<file path="src/rtl/l1_arb_pkg.sv">
// Shared types and defaults for the L1-to-memory line arbiters.
package l1_arb_pkg;

  typedef enum logic {IDLE, BUSY} arb_state_t;
  typedef enum logic {OP_READ, OP_WRITE} mem_op_t;

  localparam int ADDR_W_DEF = 16;
  localparam int LINE_W_DEF = 128;

  // Index width for a channel count; a single channel still needs one bit.
  function automatic int ptr_width(input int n);
    return (n > 1) ? $clog2(n) : 1;
  endfunction

endpackage

</file>
<file path="src/rtl/l1_mem_arbiter_rr_picker.sv">
// Combinational round-robin picker: first requester at or after i_ptr, wrapping.
module rr_picker
  import l1_arb_pkg::*;
#(
  parameter int N_CH  = 2,
  parameter int PTR_W = ptr_width(N_CH)
) (
  input  logic [N_CH-1:0]  i_req,
  input  logic [PTR_W-1:0] i_ptr,
  output logic             o_valid,
  output logic [PTR_W-1:0] o_grant
);

  // Walk from farthest to nearest so the nearest hit is the final assignment.
  always_comb begin
    o_valid = 1'b0;
    o_grant = '0;
    for (int k = N_CH - 1; k >= 0; k--) begin
      int idx;
      idx = int'(i_ptr) + k;
      if (idx >= N_CH) idx = idx - N_CH;
      if (i_req[idx]) begin
        o_valid = 1'b1;
        o_grant = idx[PTR_W-1:0];
      end
    end
  end

endmodule

</file>
<file path="src/rtl/l1_mem_arbiter.sv">
// N-channel round-robin arbiter from L1 caches onto one memory line port.
module l1_mem_arbiter
  import l1_arb_pkg::*;
#(
  parameter int N_CH   = 2,
  parameter int ADDR_W = ADDR_W_DEF,
  parameter int LINE_W = LINE_W_DEF
) (
  input  logic                     i_clk,
  input  logic                     i_rst,
  input  logic [N_CH-1:0]          i_ch_read,
  input  logic [N_CH-1:0]          i_ch_write,
  input  logic [N_CH*ADDR_W-1:0]   i_ch_address,
  input  logic [N_CH*LINE_W-1:0]   i_ch_wdata,
  output logic [N_CH-1:0]          o_ch_resp,
  output logic [LINE_W-1:0]        o_ch_rdata,
  output logic                     o_mem_read,
  output logic                     o_mem_write,
  output logic [ADDR_W-1:0]        o_mem_address,
  output logic [LINE_W-1:0]        o_mem_wdata,
  input  logic                     i_mem_resp,
  input  logic [LINE_W-1:0]        i_mem_rdata
);

  localparam int               PTR_W = ptr_width(N_CH);
  localparam logic [PTR_W-1:0] LAST  = PTR_W'(N_CH - 1);

  arb_state_t                     r_state, w_state_nxt;
  logic [PTR_W-1:0]               r_ptr, r_win, w_grant;
  mem_op_t                        r_op;
  logic                           r_strobe;
  logic [ADDR_W-1:0]              r_addr;
  logic [LINE_W-1:0]              r_wdata;
  logic                           w_valid, w_take, w_done;
  logic [N_CH-1:0]                w_req;
  logic [N_CH-1:0][ADDR_W-1:0]    w_addr_arr;
  logic [N_CH-1:0][LINE_W-1:0]    w_wdata_arr;

  assign w_req       = i_ch_read | i_ch_write;
  assign w_addr_arr  = i_ch_address;
  assign w_wdata_arr = i_ch_wdata;

  rr_picker #(.N_CH(N_CH), .PTR_W(PTR_W)) u_pick (
    .i_req   (w_req),
    .i_ptr   (r_ptr),
    .o_valid (w_valid),
    .o_grant (w_grant)
  );

  assign w_take = (r_state == IDLE) && w_valid;
  assign w_done = (r_state == BUSY) && i_mem_resp;

  always_ff @(posedge i_clk or posedge i_rst) begin
    if (i_rst) r_state <= IDLE;
    else       r_state <= w_state_nxt;
  end

  // Completion is reported combinationally so the channel sees rdata in the mem_resp cycle.
  always_comb begin
    w_state_nxt = r_state;
    o_ch_resp   = '0;
    case (r_state)
      IDLE: if (w_valid) w_state_nxt = BUSY;
      BUSY: if (i_mem_resp) begin
        w_state_nxt      = IDLE;
        o_ch_resp[r_win] = 1'b1;
      end
      default: w_state_nxt = IDLE;
    endcase
  end

  // Latch the winner's request so memory is immune to requester changes mid-transaction.
  always_ff @(posedge i_clk or posedge i_rst) begin
    if (i_rst) begin
      r_ptr    <= '0;
      r_win    <= '0;
      r_op     <= OP_READ;
      r_strobe <= 1'b0;
      r_addr   <= '0;
      r_wdata  <= '0;
    end else if (w_take) begin
      r_win    <= w_grant;
      r_op     <= i_ch_write[w_grant] ? OP_WRITE : OP_READ;
      r_strobe <= 1'b1;
      r_addr   <= w_addr_arr[w_grant];
      r_wdata  <= w_wdata_arr[w_grant];
    end else if (w_done) begin
      r_strobe <= 1'b0;
      r_ptr    <= (r_win == LAST) ? '0 : r_win + 1'b1;
    end
  end

  assign o_mem_read    = r_strobe && (r_op == OP_READ);
  assign o_mem_write   = r_strobe && (r_op == OP_WRITE);
  assign o_mem_address = r_addr;
  assign o_mem_wdata   = r_wdata;
  assign o_ch_rdata    = i_mem_rdata;

endmodule
</file>
<file path="config.mk">
export PLATFORM = asap7
export DESIGN_NAME = l1_mem_arbiter
export DESIGN_NICKNAME = d
export VERILOG_FILES = /design/src/rtl/l1_arb_pkg.sv /design/src/rtl/l1_mem_arbiter_rr_picker.sv /design/src/rtl/l1_mem_arbiter.sv
export SDC_FILE = /design/constraint.sdc
export NUM_CORES = 1
export LEC_CHECK = 0
export ABC_AREA = 1
export BUFFER_PORTS_ARGS = -buffer_cell BUFx2_ASAP7_75t_R
export CAP_MARGIN = 15
export CELL_PAD_IN_SITES_DETAIL_PLACEMENT = 1
export CELL_PAD_IN_SITES_GLOBAL_PLACEMENT = 2
export CORE_MARGIN = 2.5
export CORE_UTILIZATION = 26
export CORNER = BC
export CTS_CLUSTER_SIZE = 16
export DETAILED_ROUTE_END_ITERATION = 8
export PLACE_DENSITY_LB_ADDON = 0.1
export SLEW_MARGIN = 10
export SYNTH_ARGS = -nofsm -noshare
export SYNTH_HDL_FRONTEND = slang
export SYNTH_HIERARCHICAL = 1
export SYNTH_MINIMUM_KEEP_SIZE = 0
export SYNTH_SLANG_ARGS = --single-unit
</file>
<file path="constraint.sdc">
# times in ps, capacitances in fF
create_clock -name i_clk -period 390 [get_ports i_clk]
set_input_delay 39 -clock i_clk [delete_from_list [all_inputs] [get_ports i_clk]]
set_output_delay 39 -clock i_clk [all_outputs]
set_load 10 [all_outputs]
</file>
* After elaboration in Yosys (flattened, before gate mapping) *
Cells that the tools add are included.

word-level totals
  register bits after elaboration = 149
  input port bits = 423
  output and inout bits = 276

operators by class
  $add $sub $neg = 4
  $lt $le $gt $ge = 7
  mux-type cells = 29
  bitwise logic cells = 4
  reduce and logical (&&, ||, !) cells = 7

operators by type and width
  cell                                                                 number
  two-way mux 128 bit                                                  2
  < comparator 32 x 3 -> 1 bit (second input constant)                 2
  two-way mux 32 bit                                                   2
  greater-or-equal comparator 32 x 3 -> 1 bit (second input constant)  1
  two-way mux 16 bit                                                   2
  subtractor 32 x 3 -> 32 bit (second input constant)                  1
  two-way mux 1 bit                                                    19
  logical AND 1 bit                                                    5
  < comparator 1 x 2 -> 1 bit (second input constant)                  2
  two-way mux 2 bit                                                    2
  NOT 1 bit                                                            3
  subtractor 1 x 2 -> 3 bit (second input constant)                    1
  adder 1 x 1 -> 2 bit (second input constant)                         1
  greater-or-equal comparator 1 x 2 -> 1 bit (second input constant)   1
  bitwise OR 2 bit                                                     1
  one-hot mux 1 bit (2 select lines)                                   1
  AND reduction 2 bit                                                  1
  nonzero test 2 bit                                                   1
  adder 1 bit (second input constant)                                  1
  demux 1 bit (select 1 bit)                                           1
  greater-or-equal comparator 1 bit (second input constant)            1

* Logic depth before layout (Yosys ltp) *
Gate-level depths: netlist of run 1.

  depth in word-level cells = 11
  mapped depth = 9

* Modules after synthesis *
Netlist of run 1, hierarchy kept.

by module, submodules not included
  module          times used  cells an instance  area each (µm²)  sequential area each (µm²)
  l1_mem_arbiter  1           1391               160.409          56.483
  rr_picker       1           4                  0.306            0.000

* Worst setup path before layout of run 1 *
No wires, ideal clock.

  path kind = input-to-reg
  start point = in i_ch_write[1]
  end point = reg r_addr[10], in the netlist o_mem_address[10]
  arrival = 150.0 ps
  path slack = 224.8 ps
  stages = 7
  path through = OR2x2 OR2x2 NAND2x2 BUFx6f BUFx3 NOR2x1 AOI21x1

RTL lines
  element                                               RTL line                        source
  start, declared                                       l1_mem_arbiter.sv:12            input logic [N_CH-1:0] i_ch_write,
  bitwise OR 2 bit (*)                                  l1_mem_arbiter.sv:39            assign w_req = i_ch_read | i_ch_write;
  two-way mux 1 bit (implied by the code) (3 in a row)  l1_mem_arbiter_rr_picker.sv:22  if (i_req[idx]) begin
  two-way mux 1 bit                                     l1_mem_arbiter_rr_picker.sv:22
  two-way mux 1 bit (*)                                 l1_mem_arbiter_rr_picker.sv:22
  net w_valid                                           l1_mem_arbiter.sv:34            logic w_valid, w_take, w_done;
  logical AND 1 bit (*)                                 l1_mem_arbiter.sv:50            assign w_take = (r_state == IDLE) && w_valid;
  end signal, assigned                                  l1_mem_arbiter.sv:85            r_addr <= w_addr_arr[w_grant];
  end, declared                                         l1_mem_arbiter.sv:32            logic [ADDR_W-1:0] r_addr;

Mark *: on every way through the listed nets, which the timed path passes. The rest lies on a longest branch. The select of a mux whose other input is x is not followed.
A chain may end at the register's enable or synchronous reset.

* Worst setup path after layout of run 1 *
  start point = reg r_state
  end point = out o_ch_resp[1]

on the way
  word-level cells in the longest chain between the ends = 1

RTL lines
  element                 RTL line              source
  start, declared         l1_mem_arbiter.sv:28  arb_state_t r_state, w_state_nxt;
  start signal, assigned  l1_mem_arbiter.sv:55  else r_state <= w_state_nxt;
  two-way mux 2 bit       l1_mem_arbiter.sv:62  case (r_state)
  end, declared           l1_mem_arbiter.sv:15  output logic [N_CH-1:0] o_ch_resp,

No other way between the ends.

==> flow_summary.toml, run 1 <==
[power]
p_leak_uw = 0.1117
powerDensity_nw_per_um2 = 13840
ir_drop_mv = 4.296

[synthesis]
async_flop_share_pct = 100.0
synth.largest_area_cell = "DFFASRHQNx1"
synthTopCellsByArea = "DFFASRHQNx1 35%, AOI21x1 21%, NOR2x1 16%"
yosysMostFrequentCell = "NOR2x1"
ys_ff_latch = 149
syn_inst = 1395
synth_cell_types = 19
ys_seq_area_share_pct = 35.14
syn_area_sq_um = 160.7
ys_top_cells_by_count = "295 x NOR2x1, 294 x INVx1, 292 x AOI21x1"
yosysWarnings = 33
avgSynthCellArea_sq_um = 0.1152
synth_top_area_share_pct = 35.14
ys.flop_type = "DFFASRHQNx1"

[timing]
worstMarginPinSlew_ps = 242.7
rsz0062_at_grt = "false"
setup_viol = 0
slew_headroom_pct = 24.15
final_hold_viol_count = 0
slew_violations = 0
min_period_over_period_pct = 63.45
timing.hold.ws_ps = 3.239
finalClockSkew_ps = 4.305
fin_crit_ps = 247.5
tns_ps = 0
clock.fmax_mhz = 4041

[grt]
grt_max_degree = 66
gr-total-overflow = 0
grt_pass1_vias = 14120
grt_pass1_wl_um = 8526
grt.total_usage_pct = 7.887

[setup_path]
cp.buffers_inverters = 2
cp-end-kind = "output pin"
worstSetupStartpointType = "register"
critPathMaxFanout = 5
crit_path_max_incr_delay_ps = 60
cp.arrival_ps = 208
crit_chain = "INVx1 > NAND2x1 > NOR2x1 > BUFx2"
cp_data_required_time_ps = 351
cp_top_family = "flip-flops"
setup.worst_path.class = "reg2out"
critPathSlowestCell = "DFFASRHQNx1"

[clock_network]
path_clk_slew_ps = 10
clkSinkCount = 149
cts_max_level = 4
numCtsBuffers = 17
cts_tree = "done"
post-cts-setup-buffer-count = 0
cts_resized = 0
insertion_delay_ps = 61
clockRootBuffer = "BUFx8"
clock_path_buffers = 2
cts_hold_buf = 405

[die]
die_h_um = 29.86
start_util_pct = 26.39
die_x_um = 29.86
rows = 91
dieArea_sq_um = 891.7
num_io_pins = 699
core_area_sq_um = 609.0

[detailed_routing]
drc = 0
vias_per_cell = 5.771
wire_per_inst_um = 2.390
ant_nets = 0
drt_first_iter_violations = 111
routed_wirelength_um = 5829
vias = 14080
firstDrtPassIters = 4

[placed_design]
dp_cells = 1991
place.gp.congestion = 0.5357
port_buffers = 442
hpwl_um = 4507

[cells_and_area]
fin_cells = 2439
area_growth_pct = 42.11
nFillCells = 4171
drive_gt1_share_pct = 41.25
num-nets-final = 2667
diodes = 0

[min_path]
hold_class = "in2reg"

[outcome]
status = "finished clean"

[flow_run]
maxCapViolCount = 0
==> tightest hold or removal path, delay by kind of cell <==
family	cells	cell delay (ps)
buf+inv	2	16
compound gates	1	7
simple gates	2	13
==> worst paths after layout <==
check                      slack, ps              start                           to  cells after the start
max                              143  r_state$_DFF_PP0_                 o_ch_resp[1]                      4
min reg2reg                       45  r_win$_DFFE_PP0P_            r_win$_DFFE_PP0P_                      1
max in group asynchronous        252              i_rst   o_mem_wdata[6]$_DFFE_PP0P_                      4
min in group asynchronous         13              i_rst  o_mem_wdata[33]$_DFFE_PP0P_                      3
max reg2reg                      154  r_ptr$_DFFE_PP0P_  o_mem_wdata[63]$_DFFE_PP0P_                      9
min                                3     i_ch_wdata[98]  o_mem_wdata[98]$_DFFE_PP0P_                      5
==> state kept, by name (all words and copies together) (netlist names) <==
name / count
r_win: 1
r_ptr: 1
r_strobe: 1
r_state: 1
r_op: 1
o_mem_address: 16
o_mem_wdata: 128
==> routing by layer <==
metal / vias to the layer above / wire length, um / GRT usage, %
M2: 7337 / 2059 / 14.77
M6: 6 / 26 / 0.4129
M4: 450 / 763 / 5.616
M5: 82 / 560 / 4.522
M1: 5536 / - / -
M7: - / 0 / 0
M3: 665 / 2419 / 14.08
==> power by group <==
group	switching, uW	internal (uW)
combinational	1090	543
sequential	40.9	713
clock	286	483
==> final cells by class <==
class                   count  area (sq um)  area share (%)
tie cells                 149         6.517           2.853
multi-input cells         741         73.50           32.18
well taps                 182         5.307           2.324
inverters                 295         12.95           5.669
repair buffers            891         66.44           29.09
flip-flops and latches    149         56.48           24.73
clock inverters             9        0.7727          0.3383
clock buffers              23         6.430           2.815
==> logic make-up (layout without fill, tap and decap cells) <==
group                  after synthesis  count (layout)  synth area share (%)
AOI/OAI and AO/OA                  294             294                 21.35
other                                1             149               0.02722
DFF                                149             149                 35.14
and+or+nand+nor                    447             447                 24.37
buffers and inverters              504            1218                 19.11
==> through the flow <==
stage | util, % | total power, uW | cell area [sq um] | setup WS, ps
6_report | 37.50 | 3161 | 228.4 | 142.5
5_1_grt | 37.50 | 3290 | 228.4 | 128.5
4_1_cts | 37.36 | 3200 | 227.5 | 132.3
3_5_place_dp | 31.33 | 2228 | 190.8 | 128.4
3_3_place_gp | 31.33 | 2224 | 190.8 | 128.9
2_1_floorplan | - | 2052 | 167.2 | 72.04
==> cells in the final DEF (no fill, tap or decap), drive strengths merged <==
cell and count:
DFFASRHQN 149, OR2 3, INV 304, OA21 1, BUF 914, AND3 1, AOI21 292, NAND2 147
AOI22 1, TIEHI 149, AND2 1, NOR2 295
Power figures use the tool's default switching activity.
==> inputs of run 2 (changes only) <==
--- a/config.mk
+++ b/config.mk
@@ -5,13 +5,13 @@
 export SDC_FILE = /design/constraint.sdc
 export NUM_CORES = 1
 export LEC_CHECK = 0
-export ABC_AREA = 1
+export ABC_AREA = 0
 export BUFFER_PORTS_ARGS = -buffer_cell BUFx2_ASAP7_75t_R
 export CAP_MARGIN = 15
 export CELL_PAD_IN_SITES_DETAIL_PLACEMENT = 1
 export CELL_PAD_IN_SITES_GLOBAL_PLACEMENT = 2
 export CORE_MARGIN = 2.5
-export CORE_UTILIZATION = 26
+export CORE_UTILIZATION = 22
 export CORNER = BC
 export CTS_CLUSTER_SIZE = 16
 export DETAILED_ROUTE_END_ITERATION = 8
==> constraint.sdc (replaced) <==
# times in ps, capacitances in fF
create_clock -name i_clk -period 210 [get_ports i_clk]
set_input_delay 21 -clock i_clk [delete_from_list [all_inputs] [get_ports i_clk]]
set_output_delay 21 -clock i_clk [all_outputs]
set_load 10 [all_outputs]
==> run 2 against run 1 <==
Net effect: hold slack lost 0.52 ps; sequential share of layout area up 1.1 points; critical endpoint is now o_mem_wdata[7]$_DFFE_PP0P_; utilization shrank 0.92 points; sequential power grew to 3.2 times the previous value; combinational power rose to 3.8 times the previous value; clock power is 85% higher; cell area fell by 4.2%; clock-buffer cell count rose by 7; clock skew shrank 0.93 ps; non-clock buffer count is 195 higher; first-iteration DRC count is 7.2% higher; synthesized cell count fell by 22%.
==> flow_summary.toml, run 2 <==
[outcome]
status = "finished clean"

[cells_and_area]
seq_area_sq_um = 56.48
diodes = 0
final_cell_mix = "1,027 x BUFx2, 294 x INVx1, 149 x DFFASRHQNx1, 149 x TIEHIx1"
largest_reg_flops = 128
area_growth_pct = 63.20
utilization_pct = 36.58
nFillCells = 4039
final_common_cell = "BUFx2"
multiInputGateArea_sq_um = 48.19
num-nets-final = 2574
drive_gt1_share_pct = 58.99

[detailed_routing]
ant_nets = 0
wire_per_inst_um = 2.348
drc = 0
vias = 13470
routed_wirelength_um = 5501
drt_first_iter_violations = 119
firstDrtPassIters = 4
vias_per_cell = 5.747

[clock_network]
clkSinkCount = 149
clockRootBuffer = "BUFx8"
insertion_delay_ps = 60
path_clk_slew_ps = 10
cts_max_level = 4
clock_path_buffers = 2
numCtsBuffers = 17
cts_tree = "done"

[timing]
finalClockSkew_ps = 3.371
clock.fmax_mhz = 4789
slew_violations = 0
worstMarginPinSlew_ps = 68.23
min_period_over_period_pct = 99.44
setup_viol = 0
final_hold_viol_count = 0
slew_headroom_pct = 78.68
rsz0062_at_grt = "true"
fin_crit_ps = 208.8

[grt]
grt_pass1_wl_um = 7504
gr-total-overflow = 0
grt_pass1_vias = 12170
grt_max_degree = 32
grt.total_usage_pct = 7.115

[placed_design]
hpwl_um = 4264
port_buffers = 442
place.gp.congestion = 0.5319

[setup_path]
cp_data_required_time_ps = 256
cp-end-kind = "register"
setup.worst_path.class = "reg2reg"
worstSetupStartpointType = "register"
cp.arrival_ps = 255
critPathMaxFanout = 18

[synthesis]
syn_area_sq_um = 134.1
ys.flop_type = "DFFASRHQNx1"
synth_cell_types = 21
avgSynthCellArea_sq_um = 0.1231
async_flop_share_pct = 100.0
ys_top_cells_by_count = "295 x INVx1, 149 x DFFASRHQNx1, 146 x NAND2x1"
syn_inst = 1090
ys_ff_latch = 149
yosysMostFrequentCell = "INVx1"
ys_seq_area_share_pct = 42.11
synth_top_area_share_pct = 42.11
synthTopCellsByArea = "DFFASRHQNx1 42%, AOI21x1 13%, OA211x2 13%"
synth.largest_area_cell = "DFFASRHQNx1"
yosysWarnings = 33

[die]
rows = 90
die_h_um = 29.69
die_x_um = 29.69
start_util_pct = 22.42
num_io_pins = 699
dieArea_sq_um = 881.6
core_area_sq_um = 598.4

[flow_run]
maxCapViolCount = 0

[min_path]
hold_class = "in2reg"

[power]
ir_drop_mv = 7.757
p_leak_uw = 0.1137
powerDensity_nw_per_um2 = 45840
p_total_uw = 10030
==> run 2: where the power goes <==
part,leakage [uW],total [uW],internal (uW),switching (uW)
clock,0.00697,1420,946,478
combinational,0.0886,6180,2360,3820
sequential,0.0181,2430,1980,451
==> run 2: critical path: stages (launching register included) <==
cell	delay, ps
DFFASRHQNx1	43
INVx1	10
OA21x2	20
BUFx6f	16
BUFx6f	23
NAND2x1	7
OA211x2	26
BUFx2	15
AOI21x1	8
BUFx2	14
==> run 2: worst paths after layout <==
| path | startpoint | end | slack (ps) | cells past startpoint |
|---|---|---|---|---|
| hold reg to reg | o_mem_wdata[50]$_DFFE_PP0P_ | o_mem_wdata[50]$_DFFE_PP0P_ | 39 | 1 |
| setup reg to reg | r_ptr$_DFFE_PP0P_ | o_mem_wdata[7]$_DFFE_PP0P_ | 1 | 9 |
| hold / removal | i_ch_wdata[104] | o_mem_wdata[104]$_DFFE_PP0P_ | 3 | 5 |
| setup / recovery | r_ptr$_DFFE_PP0P_ | o_mem_wdata[7]$_DFFE_PP0P_ | 1 | 9 |
| max in group asynchronous | i_rst | r_strobe$_DFFE_PP0P_ | 148 | 6 |
| min in group asynchronous | i_rst | r_state$_DFF_PP0_ | 4 | 5 |
==> run 2: final cells by class <==
class | count | share of cell area [%]
Multi-Input combinational cell | 452 | 22.01
Tap cell | 180 | 2.398
Sequential cell | 149 | 25.80
Timing Repair Buffer | 1086 | 37.58
Clock inverter | 1 | 0.03330
Tie cell | 149 | 2.977
Inverter | 296 | 5.934
Clock buffer | 30 | 3.264
==> run 2: through the flow <==
step | cells | area (sq um) | setup WS [ps] | hold WS [ps] | setup TNS (ps)
detailed placement | 1714 | 166.8 | 14.58 | 38.60 | 0
floorplan | 1238 | 140.6 | 45.68 | 29.27 | 0
global route | 2343 | 218.9 | -5.724 | 0.1715 | -148.1
global placement | 1714 | 166.8 | 14.18 | 38.24 | 0
finish | 2343 | 218.9 | 1.175 | 2.718 | 0
CTS | 2096 | 199.7 | 0.02301 | -18.36 | 0
==> run 2: layer usage <==
| layer | global-route usage (%) | vias to the layer above | wire, um |
|---|---|---|---|
| M1 | - | 5207 | - |
| M2 | 12.80 | 7000 | 1836 |
| M3 | 12.24 | 712 | 2414 |
| M4 | 4.690 | 477 | 630 |
| M5 | 5.654 | 70 | 592 |
| M6 | 0.4157 | 0 | 27 |
| M7 | 0 | - | 0 |
==> run 2: cells by family (layout without fill, tap and decap cells) <==
family / after synthesis / after routing / share of synthesized area, %
compound gates: 296 / 296 / 25.65
buf+inv: 488 / 1413 / 21.99
flops: 149 / 149 / 42.11
other cells: 1 / 149 / 0.03261
simple gates: 156 / 156 / 10.22
==> run 2: what timing repair did <==
item | CTS | global route
setup buffers | 1 | 14
resized for setup | 4 | 12
endpoints found under the hold margin | 168 | 107
gates cloned | 0 | 1
pin swaps | 1 | 0
endpoints found under the setup margin | 2 | 49
hold buffers | 350 | 232
==> inputs of run 3 (changes only) <==
--- a/config.mk
+++ b/config.mk
@@ -11,14 +11,13 @@
 export CELL_PAD_IN_SITES_DETAIL_PLACEMENT = 1
 export CELL_PAD_IN_SITES_GLOBAL_PLACEMENT = 2
 export CORE_MARGIN = 2.5
-export CORE_UTILIZATION = 22
+export CORE_UTILIZATION = 24
 export CORNER = BC
 export CTS_CLUSTER_SIZE = 16
 export DETAILED_ROUTE_END_ITERATION = 8
 export PLACE_DENSITY_LB_ADDON = 0.1
+export SKIP_LAST_GASP = 1
 export SLEW_MARGIN = 10
 export SYNTH_ARGS = -nofsm -noshare
 export SYNTH_HDL_FRONTEND = slang
-export SYNTH_HIERARCHICAL = 1
-export SYNTH_MINIMUM_KEEP_SIZE = 0
 export SYNTH_SLANG_ARGS = --single-unit
==> run 3 against run 2 <==
Net effect: cell count up 11%; register-to-register slack better by 3 ps; flip-flop and latch count unchanged; global-route usage up 1.5 points; power down 40%.
==> flow_summary.toml, run 3 <==
[cells_and_area]
utilization_pct = 37.94
final_common_cell = "BUFx2"
area_growth_pct = 55.20
diodes = 0
drive_gt1_share_pct = 56.44
final_cell_mix = "1,078 x BUFx2, 293 x INVx1, 149 x DFFASRHQNx1, 149 x TIEHIx1, 146 x AO21x1"
largest_reg_flops = 128
num-nets-final = 2785

[clock_network]
clock_path_buffers = 2
clockRootBuffer = "BUFx8"
numCtsBuffers = 17
path_clk_slew_ps = 10
clkSinkCount = 149
insertion_delay_ps = 62
cts_max_level = 4
cts_tree = "done"

[setup_path]
cp-end-kind = "register"
cp_data_required_time_ps = 255
critPathMaxFanout = 29
worstSetupStartpointType = "register"
cp.arrival_ps = 251
crit_path_start = "r_state$_DFF_PP0_"
worstReg2RegStart = "r_state$_DFF_PP0_"
setup.worst_path.class = "reg2reg"

[timing]
fin_crit_ps = 205.8
finalClockSkew_ps = 4.691
worstMarginPinSlew_ps = 283.7
layout_setup_ws_ps = 4.244
min_period_over_period_pct = 97.98
slew_headroom_pct = 11.35
final_hold_viol_count = 0
clock.fmax_mhz = 4860
slew_violations = 0
setup_viol = 0

[power]
powerDensity_nw_per_um2 = 24170
p_leak_uw = 0.1258
p_total_uw = 5980
ir_drop_mv = 7.791

[detailed_routing]
ant_nets = 0
drt_first_iter_violations = 295
vias = 16770
vias_per_cell = 6.425
drc = 0
wire_per_inst_um = 2.752
firstDrtPassIters = 4
routed_wirelength_um = 7184

[synthesis]
synth.largest_area_cell = "DFFASRHQNx1"
synth_top_area_share_pct = 35.42
ys.flop_type = "DFFASRHQNx1"
ys_seq_area_share_pct = 35.42
yosysMostFrequentCell = "INVx1"
ys_top_cells_by_count = "295 x INVx1, 218 x BUFx2, 149 x DFFASRHQNx1"
avgSynthCellArea_sq_um = 0.1230
synthTopCellsByArea = "DFFASRHQNx1 35%, AOI22x1 13%, OA211x2 11%"
yosysWarnings = 1
async_flop_share_pct = 100.0
ys_ff_latch = 149
synth_cell_types = 21
syn_inst = 1296
syn_area_sq_um = 159.5

[die]
die_x_um = 30.78
start_util_pct = 24.44
core_area_sq_um = 652.4
rows = 94
num_io_pins = 699
dieArea_sq_um = 947.2
die_h_um = 30.78

[placed_design]
place.gp.congestion = 0.5391
dp_slack_ps = 18.88
port_buffers = 442
hpwl_um = 5120

[outcome]
status = "finished clean"

[min_path]
hold_class = "in2reg"
hold_start = "i_ch_wdata[191]"

[grt]
gr-total-overflow = 0
grt.total_usage_pct = 8.650
grt_pass1_wl_um = 9785
grt_max_degree = 60
grt_pass1_vias = 15000

[flow_run]
maxCapViolCount = 0
==> run 3: what timing repair did <==
item / in CTS / in global routing
setup buffers: 2 / 0
endpoints found under the setup margin: 2 / 53
hold endpoints to repair: 165 / 138
cloned: 1 / 0
hold buffers: 396 / 242
resized for setup: 7 / 6
pin swaps: 0 / 2
==> run 3: cell families (layout without fill, tap and decap cells) <==
| group | after synthesis | count (layout) | synth area share [%] |
|---|---|---|---|
| AO/OA/AOI/OAI | 585 | 585 | 42.76 |
| buffers and inverters | 551 | 1481 | 21.18 |
| flip-flops | 149 | 149 | 35.42 |
| AND/OR/NAND/NOR | 10 | 10 | 0.6035 |
| other | 1 | 149 | 0.02743 |
==> run 3: routing by layer <==
metal	track usage, %	part of all wire [%]	vias up	wire length [um]
M1	-	-	6209	-
M2	18.26	38	9112	2696
M3	15.15	42	966	3050
M4	5.659	13	393	956
M5	3.483	6.1	88	435
M6	0.5852	0.61	0	44
M7	0	0	-	0
==> run 3: final cells by class <==
type	count	area [sq um]
inverter	295	12.95
sequential	149	56.48
timing repair buffer	1155	88.05
tap	236	6.882
clock buffer	26	6.911
tie	149	6.517
multi-input combinational	595	69.30
fill	4426	404.9
clock inverter	5	0.3937
==> run 3: critical path, stage by stage, from the launching register on <==
cell and delay (ps):
DFFASRHQNx1 45, BUFx10 21, BUFx4f 21, BUFx6f 21, OA211x2 41, AOI22x1 10, BUFx2 15
==> run 3: stage by stage <==
stage,hold slack [ps],instance area [sq um],setup TNS (ps),cells
final,2.198,247.5,0,2610
after floorplan,23.34,166.0,0,1444
after detailed placement,34.34,192.6,0,1937
after CTS,-23.19,229.2,0,2367
after global placement,35.68,192.6,0,1937
after global routing,-0.1107,247.5,-0.5994,2610
==> run 3: path summary, 6_finish.rpt <==
check | end | slack (ps) | cells past startpoint
setup reg to reg | o_mem_wdata[46]$_DFFE_PP0P_ | 4 | 6
min in group asynchronous | o_mem_wdata[91]$_DFFE_PP0P_ | 13 | 5
hold / removal | o_mem_wdata[63]$_DFFE_PP0P_ | 2 | 5
hold reg to reg | o_mem_wdata[43]$_DFFE_PP0P_ | 39 | 1
max in group asynchronous | o_mem_address[1]$_DFFE_PP0P_ | 166 | 5
setup / recovery | o_mem_wdata[46]$_DFFE_PP0P_ | 4 | 6
==> run 3: power breakdown <==
part           total (uW)  switching [uW]  internal (uW)
logic                2980            1830           1150
registers            1540             209           1330
clock network        1460             516            945
total                5980            2550           3430
